===== src/rtl/mem_access_unit.sv =====
// Data-memory access unit for the MEM stage: launches aligned loads/stores onto a simple
// req/ack bus, stalls the pipeline until the bus answers or times out, and extends load data.
module mem_access_unit #(
  parameter int unsigned TIMEOUT_CYCLES = 255
) (
  input  logic        clk,
  input  logic        rst_n,
  input  logic        mem_read,
  input  logic        mem_write,
  input  logic [2:0]  funct3,
  input  logic [31:0] addr,
  input  logic [31:0] wdata,
  input  logic        flushM,
  output logic        dm_req,
  output logic        dm_we,
  output logic [31:0] dm_addr,
  output logic [31:0] dm_wdata,
  output logic [3:0]  dm_be,
  input  logic        dm_ack,
  input  logic [31:0] dm_rdata,
  output logic        stall_req,
  output logic [31:0] load_data,
  output logic        misaligned,
  output logic        bus_err
);

  typedef enum logic [1:0] {StIdle, StReq, StDone} state_e;

  localparam logic [15:0] LimitM1 = 16'(TIMEOUT_CYCLES - 1);

  state_e      r_state;
  logic [15:0] r_cnt;
  logic [31:0] r_addr;
  logic [2:0]  r_funct3;
  logic        r_we;
  logic [3:0]  r_be;
  logic [31:0] r_wdata;
  logic [31:0] r_load_data;

  logic        w_legal;
  logic        w_aligned;
  logic        w_cand;
  logic        w_access;
  logic        w_timeout;
  logic [3:0]  w_be;
  logic [31:0] w_wdata;
  logic [31:0] w_lane;
  logic [31:0] w_ext;

  // Decode size legality, alignment and the bus lanes for a store.
  always_comb begin
    w_legal   = 1'b0;
    w_aligned = 1'b1;
    case (funct3)
      3'b000, 3'b100: w_legal = 1'b1;
      3'b001, 3'b101: begin
        w_legal   = 1'b1;
        w_aligned = ~addr[0];
      end
      3'b010: begin
        w_legal   = 1'b1;
        w_aligned = (addr[1:0] == 2'b00);
      end
      default: w_legal = 1'b0;
    endcase

    w_be    = 4'b1111;
    w_wdata = '0;
    if (mem_write) begin
      case (funct3[1:0])
        2'b00: begin
          w_be    = 4'b0001 << addr[1:0];
          w_wdata = {4{wdata[7:0]}};
        end
        2'b01: begin
          w_be    = addr[1] ? 4'b1100 : 4'b0011;
          w_wdata = {2{wdata[15:0]}};
        end
        default: begin
          w_be    = 4'b1111;
          w_wdata = wdata;
        end
      endcase
    end
  end

  assign w_cand     = rst_n & (r_state == StIdle) & (mem_read | mem_write) & ~flushM & w_legal;
  assign w_access   = w_cand & w_aligned;
  assign misaligned = w_cand & ~w_aligned;

  // Ack in the limit cycle wins over the timeout.
  assign w_timeout = (r_state == StReq) & ~dm_ack & (r_cnt == LimitM1);
  assign bus_err   = w_timeout;

  assign stall_req = w_access | (r_state == StReq);

  assign dm_req   = (r_state == StReq);
  assign dm_we    = dm_req & r_we;
  assign dm_be    = dm_req ? r_be : 4'b0000;
  assign dm_addr  = dm_req ? {r_addr[31:2], 2'b00} : 32'h0;
  assign dm_wdata = dm_req ? r_wdata : 32'h0;

  assign w_lane = dm_rdata >> {r_addr[1:0], 3'b000};

  always_comb begin
    w_ext = dm_rdata;
    case (r_funct3)
      3'b000:  w_ext = {{24{w_lane[7]}}, w_lane[7:0]};
      3'b001:  w_ext = {{16{w_lane[15]}}, w_lane[15:0]};
      3'b100:  w_ext = {24'h0, w_lane[7:0]};
      3'b101:  w_ext = {16'h0, w_lane[15:0]};
      default: w_ext = dm_rdata;
    endcase
  end

  always_ff @(posedge clk or negedge rst_n) begin
    if (!rst_n) begin
      r_state     <= StIdle;
      r_cnt       <= '0;
      r_addr      <= '0;
      r_funct3    <= '0;
      r_we        <= 1'b0;
      r_be        <= '0;
      r_wdata     <= '0;
      r_load_data <= '0;
    end else begin
      case (r_state)
        StIdle: begin
          if (w_access) begin
            r_state  <= StReq;
            r_cnt    <= '0;
            r_addr   <= addr;
            r_funct3 <= funct3;
            r_we     <= mem_write;
            r_be     <= w_be;
            r_wdata  <= w_wdata;
          end
        end
        StReq: begin
          if (dm_ack) begin
            r_state <= StDone;
            if (!r_we) r_load_data <= w_ext;
          end else if (w_timeout) begin
            r_state <= StDone;
            if (!r_we) r_load_data <= '0;
          end else begin
            r_cnt <= r_cnt + 16'd1;
          end
        end
        StDone:  r_state <= StIdle;
        default: r_state <= StIdle;
      endcase
    end
  end

  assign load_data = r_load_data;

endmodule


===== config.mk =====
export PLATFORM = ihp-sg13g2
export DESIGN_NAME = mem_access_unit
export DESIGN_NICKNAME = d
export VERILOG_FILES = /design/src/rtl/mem_access_unit.sv
export SDC_FILE = /design/constraint.sdc
export NUM_CORES = 1
export LEC_CHECK = 0
export ABC_AREA = 1
export BUFFER_PORTS_ARGS = -buffer_cell sg13g2_buf_2
export CAP_MARGIN = 20
export CORE_MARGIN = 24
export CORE_UTILIZATION = 53
export CTS_BUF_LIST = sg13g2_buf_8 sg13g2_buf_16
export CTS_CLUSTER_SIZE = 4
export DETAILED_ROUTE_END_ITERATION = 7
export PLACE_DENSITY = 0.82
export SLEW_MARGIN = 20
export SYNTH_ARGS = -nofsm -noshare
export SYNTH_HDL_FRONTEND = slang
export SYNTH_SLANG_ARGS = --single-unit

===== constraint.sdc =====
create_clock -name clk -period 1.65 [get_ports clk]
set_input_delay 0.165 -clock clk [delete_from_list [all_inputs] [get_ports clk]]
set_output_delay 0.165 -clock clk [all_outputs]
set_load 0.02 [all_outputs]

* Yosys cells after proc, flatten, opt, wreduce, memory -nomap -nowiden *
Cells that the tools add are included.

operators by class
  shift-type cells = 2
  $add $sub $neg = 1
  equality and inequality tests = 14
  muxes and demuxes = 23
  reduce and logical (&&, ||, !) cells = 13
  bitwise operators = 16

operator list
  kind                                             count
  2-to-1 mux 32 bit                                7
  case mux 32 bit (4 select lines)                 1
  case mux 32 bit (2 select lines)                 1
  2-to-1 mux 16 bit                                3
  case mux 16 bit (2 select lines)                 1
  right shift 32 x 5 -> 16 bit                     1
  adder 16 x 1 -> 16 bit (second input constant)   1
  == test 16 x 8 -> 1 bit (second input constant)  1
  == test 3 bit (second input constant)            4
  2-to-1 mux 4 bit                                 3
  AND 1 bit                                        9
  case mux 4 bit (2 select lines)                  1
  == test 3 x 1 -> 1 bit (second input constant)   2
  zero test 2 bit                                  3
  zero test 3 bit                                  2
  2-to-1 mux 2 bit                                 3
  != test 2 bit (second input constant)            3
  NOT 1 bit                                        5
  OR reduction 5 bit                               1
  == test 2 x 1 -> 1 bit (second input constant)   2
  case mux 2 bit (2 select lines)                  1
  AND reduction 2 bit                              2
  AND reduction 4 bit                              1
  nonzero test 2 bit                               2
  8 further kinds                                  9

storage, ports and cells
  register bits after elaboration = 122
  word-level logic and storage cells = 77

* Depth between registers and ports, before layout *
Gate-level depths: netlist of the first run.

  word-level depth = 8
  gate-level depth with buffers = 14
  mapped depth without buffers = 12

* Least setup slack after synthesis of the first run *
OpenSTA, ideal clock, no wires.

  kind = input to register
  start = in funct3[1]
  end = reg r_be[3]
  path slack = 424 ps
  setup time = 122 ps
  arrival time = 1104 ps
  path buffers = 4
  required time = 1528 ps
  stages on the path = 10
  path through = buf_2 -> nor2_1 -> buf_4 -> nor2_1 -> nor2_2 -> nor2_2 -> nor2_2 -> buf_2 -> buf_2 -> mux2_1

between the ends
  cells in the longest elaborated chain, start to end = 6
  elaborated cells on any way between the ends = 16
  classes of those cells = eq/ne: 5; mux: 4; bitwise: 2; reduce/logical: 5

RTL lines
  what                                                  RTL line  RTL
  start: declaration                                    10        input logic [2:0] funct3,
  == test 3 x 2 -> 1 bit, or another cell as far along  54        case (funct3)
  OR reduction 5 bit (no source line)                   -
  2-to-1 mux 1 bit                                      54
  AND 1 bit                                             87        assign w_cand = rst_n & (r_state == StIdle) & (mem_read | mem_write) & ~flushM & w_legal;
  AND 1 bit                                             88        assign w_access = w_cand & w_aligned;
  AND reduction 2 bit (no source line)                  -
  end signal: assignment                                135       r_be <= w_be;
  end: declaration                                      36        logic [3:0] r_be;

Parallel ways exist; a longest one is shown, timed or not.
A chain may end at the register's enable or synchronous reset.

* Final worst setup path of the first run *
  start = reg r_state[0]
  end = out dm_addr[23]

between the ends
  cells in the longest elaborated chain, start to end = 2

RTL lines
  what                      RTL line  RTL
  start: declaration        31        state_e r_state;
  start signal: assignment  118       r_state <= StIdle;
  start signal: assignment  130       r_state <= StReq;
  start signal: assignment  141       r_state <= StDone;
  == test 2 x 1 -> 1 bit    97        assign dm_req = (r_state == StReq);
  2-to-1 mux 32 bit         100       assign dm_addr = dm_req ? {r_addr[31:2], 2'b00} : 32'h0;
  end: declaration          16        output logic [31:0] dm_addr,

No other way between the ends.

==> results of run 1 <==
[metrics by stage]
stage          setup TNS (ns)  hold slack (ns)  util [%]  setup WS, ns
2_1_floorplan               0           0.2616         -        0.4238
3_3_place_gp                0           0.2770     64.83        0.1622
3_5_place_dp                0           0.2788     64.83       0.08950
4_1_cts                     0        0.0009373     74.37       0.01152
5_1_grt              -0.03778         0.003896     74.73      -0.02089
6_report                    0          0.01309     74.73       0.08425
[worst min path at each step]
| stage | from | end | cells past startpoint |
|---|---|---|---|
| 2_1_floorplan | rst_n | load_data[0]$_DFFE_PN0P_ | 0 |
| 3_3_place_gp | load_data[0]$_DFFE_PN0P_ | load_data[0]$_DFFE_PN0P_ | 2 |
| 3_5_place_dp | r_cnt[7]$_DFFE_PN0P_ | r_cnt[7]$_DFFE_PN0P_ | 2 |
| 4_1_cts | addr[20] | r_addr[20]$_DFFE_PN0P_ | 2 |
| 5_1_grt | wdata[0] | r_wdata[0]$_DFFE_PN0P_ | 3 |
| 6_report | addr[1] | r_addr[1]$_DFFE_PN0P_ | 3 |
[state kept, by name, indices dropped and copies added, names as in the netlist]
name / flops
load_data: 32
r_funct3: 3
r_state: 2
r_cnt: 16
r_be: 4
r_wdata: 32
r_we: 1
r_addr: 32
[power breakdown]
part	switching, W	internal, W
clock network	0.00119	0.00288
logic	0.00133	0.00109
registers	0.000322	0.00527
[final cells by class]
type	count	area, sq um	share of cell area [%]
tie	2	14.52	0.09176
clock inverter	6	32.66	0.2065
clock buffer	49	1504	9.509
timing repair buffer	332	3152	19.92
multi-input combinational	536	4881	30.86
sequential	122	5977	37.78
inverter	46	257.6	1.629
[logic make-up (layout without fill, tap and decap cells)]
kind of cell	after synthesis	count (layout)
DFF	122	122
muxes	31	31
AOI/OAI and AO/OA	139	139
and+or+nand+nor	366	366
other	1	2
buffers and inverters	93	433
[layout by cell type (no fill, tap or decap), drive strengths merged, types with 16 or more instances in the layout]
cell           n
dfrbpq       122
a21oi         40
nand3         22
buf          350
dlygate4sd3   31
nand2        165
nor3          16
inv           52
nor2          78
o21ai         76
mux2          31
nor2b         65
[critical path: cells and delay by family, from the launching register on]
family	cells	cell delay (ns)
AND/OR/NAND/NOR	2	0.14
buffers and inverters	7	0.73
flip-flops	1	0.18
[per-layer routing]
layer   vias to the layer above  share of wire (%)  GRT usage [%]
Metal1                     3234                  -              -
Metal2                     3094                 52          28.51
Metal3                      323                 41          16.00
Metal4                       10                6.7         0.5613
Metal5                        -               0.24              0
[timing repair]
item,in CTS,in global routing
resized for setup,5,7
hold endpoints to repair,29,2
setup buffers,0,3
setup endpoints to repair,14,35
pin swaps,0,1
hold buffers,29,2
==> impl_results.md, run 1 <==
* Finished layout cell area at 0.01582 sq mm
* Final global-route overflow total at 0
* Detailed-routing iteration count for the pre-antenna-repair pass at 5
* Minimum period implied by the final worst setup slack at 1.566 ns
* Number of tap instances at 0
* Multiplexer area fraction after synthesis at 4.871%
* Detailed placement HPWL at 23210 um
* Area enclosed by the die boundary at 0.03826 sq mm
* Top-count cell post-synth: nand2_1
* Cell depth of the worst flop-to-flop path at 9
* Final weighted congestion of routability-driven global placement at between 0.5 and 0.6
* Combined global-route utilization of all metal layers at a little over a tenth
* Number of distinct library cells after synthesis at 27
* Status: finished, violations left
* Synthesized-area fraction occupied by and/or/nand/nor cells at 25.55%
* Syn Std Cell Area at 0.01155 sq mm
* Portion of the post-synthesis area used by sequential elements at roughly 52%
* Clock Latency Late Sink at about 0.37 ns
* Length of routed Metal4 wiring at about 2200 um
* Synthesized netlist cell count at 752
* Path type of the worst setup path: reg2out
* Wire length of the first global-routing pass at 47710 um
* Transition time at the pin with the least slew margin at 0.3285 ns
* Routed WL at ~32000 um
* Number of diodes added for antenna fixing at 0
* Dominant register cell in the synthesized netlist: dfrbpq_1
* Via Count at 6661
* Horiz. Die Dim at 195.6 um
* Endpoint arrival time on the critical path at 1.40 ns
* FF+latch count, synth at 122
* CP Capture Type: primary output
* Ratio of total power to cell area at 763.9 mW/mm^2
* Number of antenna violations at the first check in global routing at 0
* Min-Delay Path Class: in2reg
* Setup clock skew after layout at between 0.015 and 0.02 ns
* Metal2 wire length at 16880 um
* Final hold violation count at 0
* Metal3 routed WL at 13170 um
* Timing startpoint of the critical path: r_state[0]$_DFFE_PN0P_
* Ports at 210
* Mean Syn Cell Area at between 15 and 20 sq um
* Xor/xnor share of the synthesized area at 0%
* Synthesized-area fraction occupied by ao, oa, aoi and oai cells at a little under an eighth
* Library cell contributing the largest single delay on the critical path: dfrbpq_1
* CTS tree: built
* Total cell area at the placement stage at 0.01372 sq mm
* Post-synthesis cell type with the largest combined area: dfrbpq_1
* R2R setup slack at 0.13 ns
* Clock tree root buffer cell: buf_8
* Startpoint class of the critical path: flop
* Vias per cell at 6.094
* Largest family of logic cells by synthesized area: simple AND/OR/NAND/NOR gates
* Clk pin slew, worst setup/hold paths at roughly 0.03 ns
* Fill cell instance count of the final layout at 866
* Critical Path Fanout Max at 7
* Cell mode on critical path: buf_2
* Worst slew margin relative to its limit at 86.90%
* Achievable frequency at 638.7 MHz
* Cells along the critical path: inv_1 -> nor2_2 -> buf_2 -> inv_2 -> buf_1 -> buf_1 -> buf_2 -> nor2b_1 -> buf_2
* Final max-slew violation count at 0
* Net total in the final layout at around 1.2k
* Placed insts at 1004
* Port Buffer Count at 207
* Max stage delay on crit path at 0.18 ns
* Crit path required time at around 1.5 ns
* Max Root-Sink Buffers at 3
* DRT iter0 DRCs at 436
* Capturing instance or port of the critical path: dm_addr[23]
* Critical register-to-register path endpoint: r_wdata[7]$_DFFE_PN0P_
* Max IR drop VDD at 10290 uV
* Final routed wire length divided by cell count at 29.55 um
* Overall die height at 195.6 um
* Final setup violating endpoints at 0
* Total design power at 0.01208 W
* Leakage at 482.7 nW
* Total core area at 0.02117 sq mm
* Fin cells at 1093
* Fraction of final layout cells sized beyond drive strength 1 at a little over a quarter
* Number of routed nets with antenna violations at 0
* Total CTS buffers at 49
* Via count of the first global-routing pass at ~6.6k
* Launching point of the worst reg2reg path: r_state[1]$_DFFE_PN0P_
* Relative area change from synthesis to final layout at 36.99%
* Level count of the clock H-tree at 5
* Largest cells by area after synthesis: dfrbpq_1 52%, nand2_1 10%, o21ai_1 6.0%
* List of most frequent post-synthesis cells: 163 x nand2_1, 122 x dfrbpq_1, 76 x o21ai_1
* Share of Yosys cell area claimed by the top area cell type at around half
* Post-route DRC at 0
* Max-cap check violation count at 0
* Tcrit/Tclk final at 94.89%
* Clk sink count at between 100 and 150
* Starting density of the core at 54.55%
* Max-fanout violation count at 1
* Synth Warn # at 1
* Pin count of the biggest net entering global routing at 17
* Number of rows in the core area at 38
* Failing checks: max-fanout violations
No activity file was read; power rests on OpenSTA's default activity.
==> run 2, diff against run 1 <==
Settings changed: ABC_AREA 1 to default.
==> impl_results.md, run 2 <==
* Status: finished, violations left
* Failing checks: max-fanout violations
* Ports at 210 (unchanged)
* Crit path required time at 1.48 ns (about the same)
* Critical Path Fanout Max at 5 (-2)
* Routed WL at 29360 um (-9.1%)
* Clock Latency Late Sink at 0.37 ns (about the same)
* Clk pin slew, worst setup/hold paths at 0.03 ns (about the same)
* Via count of the first global-routing pass at 6227 (-5.9%)
* Syn Std Cell Area at 0.01152 sq mm (-0.20%)
* R2R setup slack at 0.21 ns (+0.08 ns)
* Sequential fraction of design power at 47.4% (+1.2 points)
* Final routed wire length divided by cell count at 28.18 um (-4.6%)
* Number of tap instances at 0 (unchanged)
* Pin count of the biggest net entering global routing at 17 (unchanged)
* Final weighted congestion of routability-driven global placement at 0.5967 (-0.52%)
* Clk sink count at 122 (unchanged)
* Top-count cell post-synth: dfrbpq_1
* FF+latch count, synth at 122 (unchanged)
* Horiz. Die Dim at 195.5 um (about the same)
* Fraction of final layout cells sized beyond drive strength 1 at 26.68% (-0.13 points)
* Number of diodes added for antenna fixing at 0 (unchanged)
* Worst slew margin relative to its limit at 86.28% (-0.62 points)
* Clock tree root buffer cell: buf_8
* Worst path setup slack after routing at 0.06576 ns (-0.01849 ns)
* Switching Fraction at 22.37% (-1.2 points)
* Via Count at 6077 (-8.8%)
* Achievable frequency at 631.2 MHz (-1.2%)
* Synthesized netlist cell count at 695 (-7.6%)
* Placed insts at 939 (-6.5%)
* Hold path cells at 3 (unchanged)
* Launching point of the worst reg2reg path: r_state[1]$_DFFE_PN0P_
* Fin cells at 1042 (-4.7%)
* Max-fanout violation count at 1 (unchanged)
* Leakage at 477.4 nW (-1.1%)
* Final max-slew violation count at 0 (unchanged)
* Critical register-to-register path endpoint: load_data[25]$_DFFE_PN0P_
* Vias per cell at 5.832 (-4.3%)
* Relative area change from synthesis to final layout at 38.62%
* Max Root-Sink Buffers at 3 (unchanged)
* Internal power at 0.008982 W (-2.8%)
* Share of Yosys cell area claimed by the top area cell type at 51.87% (+0.11 points)
* Startpoint class of the critical path: flop
* Minimum period implied by the final worst setup slack at 1.584 ns (+0.01849 ns)
* Setup repair after global routing missed its margin: yes
* Synth Warn # at 1 (unchanged)
* Max-cap check violation count at 0 (unchanged)
* Mean Syn Cell Area at 16.58 sq um (+8.0%)
* Final hold violation count at 0 (unchanged)
* Post-synthesis cell type with the largest combined area: dfrbpq_1
* Endpoint arrival time on the critical path at 1.42 ns (+0.02 ns)
* Worst hold start: wdata[7]
* Transition time at the pin with the least slew margin at 0.3439 ns (+0.01548 ns)
* Most used cells in the layout excluding fill and tap cells: 217 x buf_2, 122 x dfrbpq_1, 84 x o21ai_1, 79 x buf_1, 63 x nor2_1
* Port Buffer Count at 207 (unchanged)
* Area enclosed by the die boundary at 0.03820 sq mm (-0.15%)
* Largest cells by area after synthesis: dfrbpq_1 52%, mux2_1 9.6%, o21ai_1 6.6%
* Switching power at 0.002589 W (-9.1%)
* Number of rows in the core area at 38 (unchanged)
* Setup clock skew after layout at 0.01964 ns (+0.003416 ns)
* Number of routed nets with antenna violations at 0 (unchanged)
* Net total in the final layout at 1143 (-4.3%)
* Starting density of the core at 54.44% (-0.11 points)
* Final global-route overflow total at 0 (unchanged)
* Total core area at 0.02117 sq mm (unchanged)
* Setup TNS at 0 ns (unchanged)
* Most frequent standard cell in the layout excluding fill and tap cells: buf_2
* Portion of the post-synthesis area used by sequential elements at 51.87% (+0.11 points)
* CP Capture Type: primary output
* Level count of the clock H-tree at 5 (unchanged)
* Ratio of total power to cell area at 724.4 mW/mm^2 (-5.2%)
* Min-Delay Path Class: in2reg
* CTS tree: built
* Worst slack, placed at 0.2119 ns (+0.1224 ns)
* Cell depth of the worst flop-to-flop path at 8 (-1)
* Wire length of the first global-routing pass at 43680 um (-8.5%)
* DRT iter0 DRCs at 276 (-37%)
* Post-route DRC at 0 (unchanged)
* Combinational cell fraction of total power at 17.8% (-2.3 points)
* Path type of the worst setup path: reg2out
* Number of antenna violations at the first check in global routing at 0 (unchanged)
* Final cell utilization of the core at 75.47% (+0.74 points)
* Max IR drop VDD at 8126 uV (-21%)
* Overall die height at 195.5 um (about the same)
* Combined global-route utilization of all metal layers at 9.912% (-0.99 points)
* Detailed placement HPWL at 21810 um (-6.0%)
* Number of distinct library cells after synthesis at 29 (+7.4%)
* Dominant register cell in the synthesized netlist: dfrbpq_1
* Total CTS buffers at 49 (unchanged)
* Tcrit/Tclk final at 96.01% (+1.1 points)
* Detailed-routing iteration count for the pre-antenna-repair pass at 5 (unchanged)
* List of most frequent post-synthesis cells: 122 x dfrbpq_1, 84 x o21ai_1, 63 x nor2_1
* Endpoint, Worst Hold: r_wdata[7]$_DFFE_PN0P_
* Proportion of power drawn by the clock network at 34.8% (+1.1 points)
* Final setup violating endpoints at 0 (unchanged)
run 2: cell types whose count changed after synthesis, sizes merged, moves of 8 or more:
| cell | delta |
|---|---|
| nand3 | +32 |
| o21ai | +8 |
| mux2 | +30 |
| a21o | -8 |
| nor2b | -52 |
| nor2 | -14 |
| a22oi | +19 |
| a21oi | -18 |
| and2 | +37 |
| buf | +8 |
| nor3 | -11 |
| inv | +9 |
| nand2 | -115 |
run 2: per-layer routing:
layer | GRT usage (%) | routed length, um
Metal2 | 24.52 | 15510
Metal3 | 15.95 | 13030
Metal4 | 0.1264 | 821
Metal5 | 0 | 0
run 2: worst max-delay path, cell delays in order (launching register included):
cell,delay [ns]
dfrbpq_1,0.22
nand4_1,0.22
nor2_1,0.15
nand4_1,0.19
nor3_2,0.14
buf_2,0.14
run 2: timing repair:
item	CTS	global route
setup endpoints to repair	8	9
hold buffers	33	14
setup buffers	0	1
cloned	0	0
pin swaps	0	1
endpoints found under the hold margin	33	14
resized for setup	2	2
run 2: power by group through the flow:
stage                     clock, W  sequential (W)  combinational (W)
after detailed placement         0         0.00551            0.00196
final                      0.00402         0.00549            0.00206
after global routing       0.00420         0.00555            0.00225
after floorplan                  0         0.00562            0.00102
after global placement           0         0.00549            0.00192
after CTS                  0.00404         0.00549            0.00203
run 2: logic make-up (layout without fill, tap and decap cells):
| group | count (synthesis) | after routing | synth area share (%) |
|---|---|---|---|
| DFF | 122 | 122 | 51.87 |
| other | 1 | 2 | 0.06299 |
| and+or+nand+nor | 253 | 253 | 18.77 |
| muxes | 61 | 61 | 9.606 |
| xor gates and xnor gates | 12 | 12 | 1.512 |
| AOI/OAI and AO/OA | 136 | 136 | 11.55 |
| buffers and inverters | 110 | 456 | 6.629 |
run 2: through the flow:
stage | hold WS [ns] | total power (W) | instance area, sq um
after detailed placement | 0.2871 | 0.007467 | 13650
after global placement | 0.2768 | 0.007413 | 13640
after global routing | 0.001419 | 0.01200 | 15970
after floorplan | 0.2606 | 0.006634 | 11530
final | 0.01427 | 0.01157 | 15970
after CTS | 0.001710 | 0.01156 | 15730
run 2: worst max path at each step:
stage	startpoint	to	slack, ns	cells after the start
after global routing	r_cnt[3]$_DFFE_PN0P_	bus_err	-0.07	5
after floorplan	r_cnt[2]$_DFFE_PN0P_	r_cnt[15]$_DFFE_PN0P_	0.47	6
after CTS	r_cnt[3]$_DFFE_PN0P_	bus_err	0.006	5
after global placement	r_state[1]$_DFFE_PN0P_	load_data[25]$_DFFE_PN0P_	0.29	8
after detailed placement	rst_n	r_wdata[10]$_DFFE_PN0P_	0.21	10
final	r_cnt[1]$_DFFE_PN0P_	bus_err	0.07	5
run 2: layout make-up:
class | count | area, sq um
Tie cell | 2 | 14.52
Fill cell | 832 | 5193
Clock inverter | 6 | 32.66
Sequential cell | 122 | 5977
Multi-Input combinational cell | 462 | 4783
Inverter | 55 | 301.2
Clock buffer | 49 | 1504
Timing Repair Buffer | 346 | 3362
==> run 3, diff against run 2 <==
Settings changed: CORE_UTILIZATION 53 to 30, PLACE_DENSITY 0.82 to default, SLEW_MARGIN 20 to default.
==> impl_results.md, run 3 (synthesis gave the netlist of run 2 again) <==
* Status: finished, violations left
* Failing checks: max-fanout violations
* Area enclosed by the die boundary at 0.05953 sq mm (+56%)
* Starting density of the core at 30.52% (-24 points)
* Final routed wire length divided by cell count at 29.99 um (+6.4%)
* Sequential fraction of design power at 47.4% (about the same)
* CTS tree: built
* Fill cell instance count of the final layout at 2316 (+180%)
* Port Buffer Count at 207 (unchanged)
* Pin count of the biggest net entering global routing at 17 (unchanged)
* Final weighted congestion of routability-driven global placement at 0.5602 (-6.1%)
* Clk sink count at 122 (unchanged)
* Worst slew margin relative to its limit at 81.92% (-4.4 points)
* Wire length of the first global-routing pass at 46520 um (+6.5%)
* Setup repair after global routing missed its margin: no
* Fin cells at 1049 (+0.67%)
* Metal3 routed WL at 13780 um (+5.8%)
* Final max-slew violation count at 0 (unchanged)
* Switching power at 0.002589 W (about the same)
* Number of tap instances at 0 (unchanged)
* Max Root-Sink Buffers at 3 (unchanged)
* Worst hold margin at 0.02341 ns (+0.009140 ns)
* Proportion of power drawn by the clock network at 34.7% (about the same)
* Detailed placement HPWL at 24710 um (+13%)
* Worst path setup slack after routing at 0.1513 ns (+0.08553 ns)
* Length of routed Metal4 wiring at 663 um (-19%)
* Placed insts at 943 (+0.43%)
* Clock Latency Late Sink at 0.36 ns (about the same)
* Number of routed nets with antenna violations at 0 (unchanged)
* Final hold violation count at 0 (unchanged)
* Max-cap check violation count at 0 (unchanged)
* Setup TNS at 0 ns (unchanged)
* Post-route DRC at 0 (unchanged)
* Routed WL at 31460 um (+7.1%)
* Clk pin slew, worst setup/hold paths at 0.02 ns (about the same)
* Overall die height at 244.0 um (+25%)
* Via Count at 6025 (-0.86%)
* Min-Delay Path Class: in2reg
* Achievable frequency at 667.2 MHz (+5.7%)
* Relative area change from synthesis to final layout at 39.06%
* Startpoint class of the critical path: flop
* Horiz. Die Dim at 244.0 um (+25%)
* Leakage at 1477 nW (+210%)
* Ports at 210 (unchanged)
* Worst slack, placed at 0.1145 ns (-0.09743 ns)
* Fraction of final layout cells sized beyond drive strength 1 at 26.41% (-0.27 points)
* Crit path required time at 1.48 ns (about the same)
* Final setup violating endpoints at 0 (unchanged)
* Setup clock skew after layout at 0.006511 ns (-0.01312 ns)
* Path type of the worst setup path: reg2out
* Switching Fraction at 22.37% (about the same)
* Total core area at 0.03775 sq mm (+78%)
* Vias per cell at 5.744 (-1.5%)
* Most used cells in the layout excluding fill and tap cells: 217 x buf_2, 122 x dfrbpq_1, 86 x buf_1, 84 x o21ai_1, 63 x nor2_1
* Most frequent standard cell in the layout excluding fill and tap cells: buf_2
* Tcrit/Tclk final at 90.83% (-5.2 points)
* Max-fanout violation count at 1 (unchanged)
* Number of rows in the core area at 51 (+34%)
* Minimum period implied by the final worst setup slack at 1.499 ns (-0.08553 ns)
* Critical Path Fanout Max at 8 (+3)
* CP Capture Type: primary output
* Transition time at the pin with the least slew margin at 0.4534 ns (+0.1094 ns)
* Combined global-route utilization of all metal layers at 6.940% (-3.0 points)
* Number of diodes added for antenna fixing at 0 (unchanged)
* Final global-route overflow total at 0 (unchanged)
* Total CTS buffers at 49 (unchanged)
* Detailed-routing iteration count for the pre-antenna-repair pass at 4 (-1)
* Combinational cell fraction of total power at 17.8% (about the same)
* DRT iter0 DRCs at 358 (+30%)
* Level count of the clock H-tree at 5 (unchanged)
* Ratio of total power to cell area at 722.4 mW/mm^2 (-0.28%)
* Clock tree root buffer cell: buf_8
* Metal2 wire length at 17000 um (+9.6%)
* Number of antenna violations at the first check in global routing at 0 (unchanged)
* Endpoint arrival time on the critical path at 1.33 ns (-0.09 ns)
* Via count of the first global-routing pass at 6283 (+0.90%)
* Internal power at 0.008985 W (about the same)
* Net total in the final layout at 1150 (+0.61%)
* Max IR drop VDD at 24110 uV (+200%)
[run 3: cell count changes in the layout (fill, tap and decap cells not counted), sizes merged]
cell / before / now
buf: 348 / 353
dlygate4sd3: 47 / 49
[run 3: worst paths after layout]
| path | endpoint | slack [ns] | cells past startpoint | from |
|---|---|---|---|---|
| max | dm_wdata[4] | 0.15 | 6 | r_state[1]$_DFFE_PN0P_ |
| max in group asynchronous | r_addr[4]$_DFFE_PN0P_ | 0.62 | 5 | rst_n |
| min | r_wdata[5]$_DFFE_PN0P_ | 0.02 | 3 | wdata[5] |
| max reg2reg | r_cnt[14]$_DFFE_PN0P_ | 0.21 | 7 | r_cnt[1]$_DFFE_PN0P_ |
| min reg2reg | load_data[15]$_DFFE_PN0P_ | 0.28 | 2 | load_data[15]$_DFFE_PN0P_ |
| min in group asynchronous | load_data[3]$_DFFE_PN0P_ | 0.18 | 2 | rst_n |
[run 3: per-layer routing]
layer,track usage (%),part of all wire [%],vias up
Metal1,-,-,3139
Metal2,17.58,54,2769
Metal3,10.88,44,113
Metal4,0,2.1,4
Metal5,0,0.032,-
[run 3: cell type report]
| type | count | area, sq um | area share, % |
|---|---|---|---|
| Clock buffer | 49 | 1504 | 9.386 |
| Inverter | 55 | 301.2 | 1.880 |
| Multi-Input combinational cell | 462 | 4788 | 29.88 |
| Timing Repair Buffer | 353 | 3407 | 21.26 |
| Sequential cell | 122 | 5977 | 37.30 |
| Clock inverter | 6 | 32.66 | 0.2038 |
| Tie cell | 2 | 14.52 | 0.09058 |
[run 3: per-stage QoR]
stage	instance area [sq um]	util [%]	total power [W]
2_1_floorplan	11530	-	0.006634
3_3_place_gp	13650	36.16	0.007477
3_5_place_dp	13650	36.16	0.007511
4_1_cts	16000	42.38	0.01165
5_1_grt	16020	42.45	0.01205
6_report	16020	42.45	0.01158
[run 3: power groups by stage]
stage / Clock [W] / Sequential [W] / Combinational [W]
3_5_place_dp: 0 / 0.00551 / 0.00201
3_3_place_gp: 0 / 0.00550 / 0.00198
5_1_grt: 0.00424 / 0.00556 / 0.00226
2_1_floorplan: 0 / 0.00562 / 0.00102
6_report: 0.00402 / 0.00549 / 0.00206
4_1_cts: 0.00408 / 0.00549 / 0.00208
[run 3: what timing repair did]
item	4_1_cts	5_1_grt
hold buffers	49	0
resized for setup	4	3
endpoints found under the setup margin	34	32
setup buffers	0	2
hold endpoints to repair	49	0
pin swaps	0	1
[run 3: critical path: stages (launching register included)]
cell and delay, ns:
dfrbpq_1 0.17, nand2b_2 0.16, buf_2 0.16, buf_1 0.14, buf_2 0.13, nor2_1 0.08, buf_2 0.12
